<file path="src/rtl/serializador_mux8_pkg.sv">
// Shared definitions for the mux-driven serializer: state encoding and
// serial-line constants.
package serial_pkg;

    localparam logic TX_IDLE   = 1'b1;
    localparam int   DATA_BITS = 8;

    typedef enum logic [2:0] {
        IDLE     = 3'd0,
        START    = 3'd1,
        DATA     = 3'd2,
        PARIDADE = 3'd3,
        STOP     = 3'd4
    } estado_t;

endpackage

</file>
<file path="src/rtl/serializador_mux8_if.sv">
// Producer handshake plus the B/Sel/S loop to the 8:1 mux and the serial line.
interface serializador_mux8_if;
    import serial_pkg::*;

    logic                 inicio;
    logic [DATA_BITS-1:0] dado;
    logic                 pronto;
    logic                 fim;
    logic [DATA_BITS-1:0] B;
    logic [2:0]           Sel;
    logic                 S;
    logic                 tx;

    modport master (output inicio, dado, S,
                    input  pronto, fim, B, Sel, tx);
    modport slave  (input  inicio, dado, S,
                    output pronto, fim, B, Sel, tx);
endinterface

</file>
<file path="src/rtl/serializador_mux8_gerador_tick.sv">
// Bit-period divider: counts 0..DIV-1 while enabled, tick on the last count.
module gerador_tick #(
    parameter int DIV = 16
) (
    input  logic clk,
    input  logic rst_n,
    input  logic en,
    output logic tick
);
    // DIV=1 still needs a 1-bit counter; it just never leaves zero.
    localparam int            CW     = (DIV > 1) ? $clog2(DIV) : 1;
    localparam logic [CW-1:0] ULTIMO = CW'(DIV - 1);

    logic [CW-1:0] conta;

    assign tick = en && (conta == ULTIMO);

    always_ff @(posedge clk or negedge rst_n) begin
        if (!rst_n) begin
            conta <= '0;
        end else if (!en || tick) begin
            conta <= '0;
        end else begin
            conta <= conta + CW'(1);
        end
    end
endmodule

</file>
<file path="src/rtl/serializador_mux8.sv">
// Latches a byte onto the mux inputs, steps Sel through it and shifts the
// returned mux bit out as a UART-style frame.
//
// state    | meaning
// IDLE     | pronto=1, tx idle, waiting for inicio
// START    | start bit (tx=0), Sel=0 so S already shows B[0]
// DATA     | data bit on tx, Sel one ahead of it
// PARIDADE | even parity of B (PARITY_EN=1 only)
// STOP     | stop bit; fim pulses on leaving
module serializador_mux8
    import serial_pkg::*;
#(
    parameter int DIV       = 16,
    parameter bit PARITY_EN = 1'b0
) (
    input logic                clk,
    input logic                rst_n,
    serializador_mux8_if.slave bus
);
    estado_t    estado;
    logic [2:0] idx_bit;
    logic       tick;

    gerador_tick #(.DIV(DIV)) u_tick (
        .clk   (clk),
        .rst_n (rst_n),
        .en    (estado != IDLE),
        .tick  (tick)
    );

    always_ff @(posedge clk or negedge rst_n) begin
        if (!rst_n) begin
            estado     <= IDLE;
            idx_bit    <= '0;
            bus.B      <= '0;
            bus.Sel    <= '0;
            bus.tx     <= TX_IDLE;
            bus.pronto <= 1'b1;
            bus.fim    <= 1'b0;
        end else begin
            bus.fim <= 1'b0;
            case (estado)
                IDLE: begin
                    if (bus.inicio) begin
                        bus.B      <= bus.dado;
                        bus.Sel    <= '0;
                        bus.tx     <= 1'b0;
                        bus.pronto <= 1'b0;
                        estado     <= START;
                    end
                end
                START: begin
                    if (tick) begin
                        bus.tx  <= bus.S;
                        bus.Sel <= bus.Sel + 3'd1;
                        idx_bit <= '0;
                        estado  <= DATA;
                    end
                end
                DATA: begin
                    if (tick) begin
                        // Sel has already wrapped to 0 while bit 7 was on the line.
                        if (idx_bit == 3'(DATA_BITS - 1)) begin
                            if (PARITY_EN) begin
                                bus.tx <= ^bus.B;
                                estado <= PARIDADE;
                            end else begin
                                bus.tx <= TX_IDLE;
                                estado <= STOP;
                            end
                        end else begin
                            bus.tx  <= bus.S;
                            bus.Sel <= bus.Sel + 3'd1;
                            idx_bit <= idx_bit + 3'd1;
                        end
                    end
                end
                PARIDADE: begin
                    if (tick) begin
                        bus.tx <= TX_IDLE;
                        estado <= STOP;
                    end
                end
                STOP: begin
                    if (tick) begin
                        bus.tx     <= TX_IDLE;
                        bus.pronto <= 1'b1;
                        bus.fim    <= 1'b1;
                        estado     <= IDLE;
                    end
                end
                default: estado <= IDLE;
            endcase
        end
    end
endmodule

</file>
<file path="src/flat_wrapper.sv">
// flat-port wrapper written by rule: the top's interface ports become plain ports
module serializador_mux8_flat import serial_pkg::*;
#(
    parameter int DIV       = 16,
    parameter bit PARITY_EN = 1'b0
)
  (clk, rst_n, bus_inicio, bus_dado, bus_S, bus_pronto, bus_fim, bus_B, bus_Sel, bus_tx);
  serializador_mux8_if bus_i ();
  input logic clk;
  input logic rst_n;
  input wire logic [$bits(bus_i.inicio)-1:0] bus_inicio;
  input wire logic [$bits(bus_i.dado)-1:0] bus_dado;
  input wire logic [$bits(bus_i.S)-1:0] bus_S;
  output wire logic [$bits(bus_i.pronto)-1:0] bus_pronto;
  output wire logic [$bits(bus_i.fim)-1:0] bus_fim;
  output wire logic [$bits(bus_i.B)-1:0] bus_B;
  output wire logic [$bits(bus_i.Sel)-1:0] bus_Sel;
  output wire logic [$bits(bus_i.tx)-1:0] bus_tx;
  assign bus_i.inicio = bus_inicio;
  assign bus_i.dado = bus_dado;
  assign bus_i.S = bus_S;
  assign bus_pronto = bus_i.pronto;
  assign bus_fim = bus_i.fim;
  assign bus_B = bus_i.B;
  assign bus_Sel = bus_i.Sel;
  assign bus_tx = bus_i.tx;
  serializador_mux8 #(.DIV(DIV), .PARITY_EN(PARITY_EN)) u_core (.clk(clk), .rst_n(rst_n), .bus(bus_i));
endmodule
</file>
<file path="config.mk">
export PLATFORM = asap7
export DESIGN_NAME = serializador_mux8_flat
export DESIGN_NICKNAME = d
export VERILOG_FILES = /design/src/rtl/serializador_mux8_pkg.sv /design/src/rtl/serializador_mux8_if.sv /design/src/rtl/serializador_mux8_gerador_tick.sv /design/src/rtl/serializador_mux8.sv /design/src/flat_wrapper.sv
export SDC_FILE = /design/constraint.sdc
export NUM_CORES = 1
export LEC_CHECK = 0
export BUFFER_PORTS_ARGS = -buffer_cell BUFx2_ASAP7_75t_R
export CAP_MARGIN = 30
export CORE_MARGIN = 1.2
export CORE_UTILIZATION = 30
export CORNER = BC
export DETAILED_ROUTE_END_ITERATION = 12
export GPL_TIMING_DRIVEN = 0
export PLACE_DENSITY_LB_ADDON = 0.25
export SLEW_MARGIN = 40
export SYNTH_ARGS = -nofsm -noshare
export SYNTH_HDL_FRONTEND = slang
export SYNTH_SLANG_ARGS = --single-unit
</file>
<file path="constraint.sdc">
# times in ps, capacitances in fF
create_clock -name clk -period 500 [get_ports clk]
set_clock_uncertainty 10 [all_clocks]
set_input_delay 50 -clock clk [delete_from_list [all_inputs] [get_ports clk]]
set_output_delay 50 -clock clk [all_outputs]
set_load 10 [all_outputs]
</file>
==> impl_metrics.env, run 1 <==
export IMPL_grt_remaining_overflow=0
export IMPL_yosys_most_used_dff="DFFASRHQNx1"
export IMPL_path_delay_family="flip-flops"
export IMPL_path_cells="INVx1, BUFx2"
export IMPL_p_leak_nw=10.3
export IMPL_ys_warn_count=1
export IMPL_fill_cells=298
export IMPL_cts_setup_buffers=0
export IMPL_ys_seq_elements=24
export IMPL_drt_iter0_markers=37
export IMPL_slew_headroom_pct=73.9
export IMPL_status="completed"
export IMPL_synth_area_um2=18.1
export IMPL_hpwl_um=257
export IMPL_synth_top_area_share_pct=50.3
export IMPL_setup_violations=0
export IMPL_cts_root_buf="BUFx2"
export IMPL_ctsResizeCount=0
export IMPL_ant_nets=0
export IMPL_crit_path_end_kind="primary output"
export IMPL_final_cells=231
export IMPL_cts_max_level=1
export IMPL_core_area_um2=58.0
export IMPL_critPathKind="flip-flop to primary output"
export IMPL_cap_violations=0
export IMPL_fin_setup_tns_ps=0
export IMPL_grt_pass1_wl_um=553
export IMPL_rsz0062_at_grt="no"
export IMPL_grt_max_degree=25
export IMPL_placed_area_um2=22.5
export IMPL_clkSinkCount=24
export IMPL_crit_slowest_cell="DFFASRHQNx1"
export IMPL_cp_max_fo=4
export IMPL_grt_total_usage_pct=4.15
export IMPL_hold_buffers=0
export IMPL_routedWlPerCell_um=1.46
export IMPL_ys_top_cells_by_area="DFFASRHQNx1 50%, NOR2x1 6.8%, AO21x1 5.3%"
export IMPL_r2r_cells=5
export IMPL_cp_arrival_ps=135
export IMPL_final_nets=189
export IMPL_n_antenna_cell=0
export IMPL_final_max_slew_viol_count=0
export IMPL_die_w_um=10.2
export IMPL_path_buf_inv=2
export IMPL_drt_wl_total_um=338
export IMPL_via_per_inst=5.37
export IMPL_port_buffers=25
export IMPL_tightest_slew_ps=83.4
export IMPL_grt_pass1_vias=1238
export IMPL_worst_path_largest_cell_delay_ps=54
export IMPL_start_util_pct=31.2
export IMPL_syn_inst=124
export IMPL_max_freq_mhz=5130
export IMPL_cts_max_path_buffers=2
export IMPL_p_per_area_nw_per_um2=16900
export IMPL_start_kind="flip-flop"
export IMPL_peakVddDrop_mv=2.40
export IMPL_die_area_um2=103
export IMPL_yosys_top_cells_count="24 x DFFASRHQNx1, 21 x INVx1, 14 x NOR2x1"
export IMPL_yosysMostFrequentCell="DFFASRHQNx1"
export IMPL_finalCritPeriodShare_pct=39.0
export IMPL_die_height_um=10.2
export IMPL_hold_class="input port to async pin"
export IMPL_clk_latency_ps=35
export IMPL_cts_tree="built"
export IMPL_gp_congestion=0.492
export IMPL_stdcell_area_um2=22.8
export IMPL_dp_cells=228
export IMPL_drt_pass1_iterations=3
export IMPL_yosys_area_top_type="DFFASRHQNx1"
export IMPL_report_final_hold_viol_count=0
export IMPL_layout_min_cycle_time_ps=195
export IMPL_pin_count=26
export IMPL_hold_slack_ps=12.3
export IMPL_drive_gt1_share_pct=30.9
export IMPL_clk_pin_slew_ps=28
export IMPL_fp_row_count=28
export IMPL_required_ps=440
export IMPL_vias=1241
export IMPL_synth_seq_area_share_pct=50.3
export IMPL_worst_path_stages=2
export IMPL_ys_types=30
export IMPL_cts_buffers=3
export IMPL_avgSynthCellArea_um2=0.146
export IMPL_drc=0
export IMPL_synthArstFlopShare_pct=100
export IMPL_syn2layout_area_growth_pct=25.9
==> where the power goes <==
group	switching, mW	internal, mW
Sequential	0.0243	0.104
Clock	0.0206	0.00826
Combinational	0.136	0.0912
Total	0.180	0.203
==> per-stage QoR <==
step	utilization, %	setup slack [ps]	power (mW)
4_1_cts	39.3	305	0.386
5_1_grt	39.3	299	0.398
3_3_place_gp	38.9	314	0.354
3_5_place_dp	38.9	313	0.357
2_1_floorplan	-	322	0.320
6_report	39.3	305	0.384
==> placed cells by master, fill, tap and decap left out <==
| cell | netlist | routed |
|---|---|---|
| OR2x2 | 1 | 1 |
| BUFx2 | 1 | 29 |
| AND2x2 | 5 | 5 |
| AOI22x1 | 1 | 1 |
| NAND2x1 | 3 | 3 |
| OA21x2 | 4 | 4 |
| AND2x4 | 1 | 1 |
| AOI21x1 | 2 | 2 |
| OR4x1 | 2 | 2 |
| NAND3x1 | 1 | 1 |
| OR3x4 | 1 | 1 |
| OA22x2 | 1 | 1 |
| TIEHIx1 | 1 | 24 |
| AO221x2 | 2 | 2 |
| AO21x1 | 11 | 11 |
| OA211x2 | 2 | 2 |
| OAI21x1 | 3 | 3 |
| AND4x2 | 1 | 1 |
| AO32x1 | 2 | 2 |
| BUFx3 | 2 | 2 |
| DFFASRHQNx1 | 24 | 24 |
| AND3x1 | 4 | 4 |
| NOR2x1 | 14 | 14 |
| BUFx6f | 1 | 1 |
| XOR2x2 | 2 | 2 |
| AND5x1 | 3 | 3 |
| XNOR2x2 | 1 | 1 |
| BUFx4f | 1 | 1 |
| INVx1 | 21 | 21 |
| OR3x1 | 6 | 6 |
==> cell families after synthesis <==
| group | synth area share (%) |
|---|---|
| compound gates | 16.8 |
| xor+xnor | 2.66 |
| buf+inv | 7.90 |
| flops | 50.3 |
| other cells | 0.242 |
| simple gates | 22.1 |
==> final cells by class <==
type | count | area [µm²] | area share [%]
tap | 56 | 1.63 | 7.17
tie | 24 | 1.05 | 4.61
timing repair buffer | 25 | 1.82 | 8.01
sequential | 24 | 9.10 | 40.0
clock buffer | 3 | 0.219 | 0.961
inverter | 21 | 0.919 | 4.04
multi-input combinational | 73 | 7.51 | 33.0
buffer | 5 | 0.510 | 2.24
==> sequential cells by signal, summed over array words and instances (netlist names) <==
signal and flops:
u_core.bus.tx 1, u_core.u_tick.conta 4, u_core.bus.fim 1, u_core.bus.Sel 3
u_core.bus.B 8, u_core.bus.pronto 1, u_core.estado 3, u_core.idx_bit 3
==> path summary, 6_finish.rpt <==
path,start,endpoint,slack (ps)
max,u_core.bus.Sel[0]$_DFFE_PN0P_,bus_Sel[0],305
min,rst_n,u_core.idx_bit[2]$_DFFE_PN0P_,12
max reg2reg,u_core.estado[1]$_DFFE_PN0P_,u_core.bus.Sel[1]$_DFFE_PN0P_,309
min reg2reg,u_core.idx_bit[2]$_DFFE_PN0P_,u_core.idx_bit[2]$_DFFE_PN0P_,37
max in group asynchronous,rst_n,u_core.bus.tx$_DFFE_PN1P_,426
min in group clk,bus_dado[5],u_core.bus.B[5]$_DFFE_PN0P_,14
==> layer usage <==
metal | global-route usage [%] | up-vias | wire length, µm
M1 | - | 490 | -
M2 | 8.81 | 685 | 134
M3 | 8.55 | 56 | 163
M4 | 1.64 | 10 | 31
M5 | 1.17 | 0 | 8
M6 | 0 | 0 | 0
M7 | 0 | - | 0
No activity file was read; power rests on OpenSTA's default activity.
==> inputs of run 2 (changes only) <==
- clock period: 500 -> 190 ps (I/O delays scaled with it)
==> run 2 against run 1 <==
  * Cell count increased by 11%
  * Combinational power increased to 2.8 times the previous value
  * Sequential power increased to 2.6 times the previous value
  * Critical path depth increased by 3
  * First-iteration DRC count increased by 2.7%
  * Non-clock buffer count increased by 25
  * Die area unchanged
  * Design area increased by 9.3%
  * Hold slack got worse by 4.5 ps
  * Sequential share of layout area decreased by 3.4 points
  * Register-to-register slack got worse by 300 ps
==> impl_metrics.env, run 2 (synthesis results as in run 1) <==
export IMPL_reg2reg_to="u_core.bus.Sel[1]$_DFFE_PN0P_"
export IMPL_cts_max_path_buffers=2
export IMPL_final_nets=214
export IMPL_drive_gt1_share_pct=40.5
export IMPL_p_per_area_nw_per_um2=42400
export IMPL_startpoint="u_core.estado[1]$_DFFE_PN0P_"
export IMPL_multi_input_comb_area_um2=7.76
export IMPL_die_area_um2=103
export IMPL_cts_root_buf="BUFx2"
export IMPL_cp_arrival_ps=198
export IMPL_max_freq_mhz=5420
export IMPL_route_m4_wl_um=35
export IMPL_cts_tree="built"
export IMPL_cp_max_fo=10
export IMPL_drt_wl_total_um=359
export IMPL_grt_max_degree=23
export IMPL_vias=1369
export IMPL_grt_pass1_wl_um=594
export IMPL_largest_register_ff_count=8
export IMPL_start_kind="flip-flop"
export IMPL_final_common_cell="BUFx2"
export IMPL_hold_class="input port to flip-flop"
export IMPL_top_register="u_core.bus.B"
export IMPL_wl_m3_um=177
export IMPL_port_buffers=25
export IMPL_pin_count=26
export IMPL_layout_min_cycle_time_ps=185
export IMPL_cap_violations=0
export IMPL_start_util_pct=31.2
export IMPL_crit_path_end_kind="flip-flop"
export IMPL_cts_max_level=1
export IMPL_gp_congestion=0.492
export IMPL_drt_iter0_markers=38
export IMPL_fp_row_count=28
export IMPL_wl_m2_um=139
export IMPL_peakVddDrop_mv=6.67
export IMPL_status="completed"
export IMPL_die_w_um=10.2
export IMPL_drt_pass1_iterations=2
export IMPL_dpl_worst_slack_ps=2.57
export IMPL_reg_top3="u_core.bus.B x8, u_core.u_tick.conta x4"
export IMPL_worst_slack_ps=5.34
export IMPL_rsz0062_at_grt="no"
export IMPL_regArea_um2=9.10
export IMPL_endpoint="u_core.bus.Sel[1]$_DFFE_PN0P_"
export IMPL_die_height_um=10.2
export IMPL_slew_headroom_pct=77.1
export IMPL_clk_pin_slew_ps=28
export IMPL_required_ps=203
export IMPL_cts_buffers=3
export IMPL_setup_violations=0
export IMPL_reg2reg_from="u_core.estado[1]$_DFFE_PN0P_"
export IMPL_drc=0
export IMPL_finalCritPeriodShare_pct=97.2
export IMPL_fin_setup_tns_ps=0
export IMPL_ant_nets=0
export IMPL_tightest_slew_ps=73.4
export IMPL_r2r_cells=5
export IMPL_critPathKind="flip-flop to flip-flop"
export IMPL_grt_total_usage_pct=4.41
export IMPL_via_per_inst=5.35
export IMPL_fill_cells=302
export IMPL_p_leak_nw=11.7
export IMPL_final_cell_mix="51 x BUFx2, 24 x DFFASRHQNx1, 24 x TIEHIx1"
export IMPL_grt_remaining_overflow=0
export IMPL_hpwl_um=257
export IMPL_n_antenna_cell=0
export IMPL_core_area_um2=58.0
export IMPL_syn2layout_area_growth_pct=37.6
export IMPL_grt_pass1_vias=1325
export IMPL_p_total_mw=1.05
export IMPL_final_max_slew_viol_count=0
export IMPL_clk_latency_ps=35
export IMPL_report_final_hold_viol_count=0
export IMPL_routedWlPerCell_um=1.40
export IMPL_r2r_slack_ps=5
export IMPL_clkSinkCount=24
[run 2: what timing repair did]
| item | CTS | global route |
|---|---|---|
| gates resized for setup | 1 | 2 |
| setup buffers | 3 | 0 |
| endpoints found under the setup margin | 2 | 2 |
| endpoints found under the hold margin | 32 | 2 |
| hold buffers | 20 | 2 |
[run 2: worst max-delay path: stages (launching register included)]
cell         delay (ps)
DFFASRHQNx1          46
BUFx6f               19
NAND3x2              18
OA211x2              28
AND5x1               31
AO221x2              17
[run 2: layout make-up]
class | count | share of cell area [%]
Multi-Input combinational cell | 73 | 31.2
Inverter | 21 | 3.69
Timing Repair Buffer | 50 | 14.8
Tie cell | 24 | 4.22
Buffer | 5 | 2.05
Sequential cell | 24 | 36.6
Clock buffer | 3 | 0.879
Tap cell | 56 | 6.57
[run 2: per-layer routing]
layer	vias up	global-route usage, %	part of all wire, %
M7	-	0	0
M6	0	0	0
M5	0	1.17	1.9
M4	8	1.60	9.7
M3	72	9.20	49
M2	750	9.39	39
M1	539	-	-
[run 2: where the power goes]
| group | internal, mW | switching (mW) |
|---|---|---|
| Sequential | 0.273 | 0.0621 |
| Clock | 0.0217 | 0.0538 |
| Combinational | 0.270 | 0.373 |
| Total | 0.565 | 0.489 |
[run 2: per-stage QoR]
| step | instance area, µm² | util [%] | hold WS, ps | std cells |
|---|---|---|---|---|
| after floorplan | 19.1 | - | -16.8 | 147 |
| after global placement | 22.5 | 38.9 | 23.1 | 228 |
| after detailed placement | 22.5 | 38.9 | 23.4 | 228 |
| after CTS | 24.6 | 42.5 | 0.304 | 254 |
| after global routing | 24.9 | 42.9 | 6.47 | 256 |
| final | 24.9 | 42.9 | 7.89 | 256 |
[run 2: worst min path at each step]
stage	start	end	depth (start not counted)
6_report	bus_dado[4]	u_core.bus.B[4]$_DFFE_PN0P_	4
3_5_place_dp	rst_n	u_core.idx_bit[2]$_DFFE_PN0P_	1
3_3_place_gp	rst_n	u_core.idx_bit[0]$_DFFE_PN0P_	1
4_1_cts	bus_dado[7]	u_core.bus.B[7]$_DFFE_PN0P_	3
5_1_grt	bus_dado[1]	u_core.bus.B[1]$_DFFE_PN0P_	4
2_1_floorplan	rst_n	u_core.bus.pronto$_DFFE_PN1P_	0
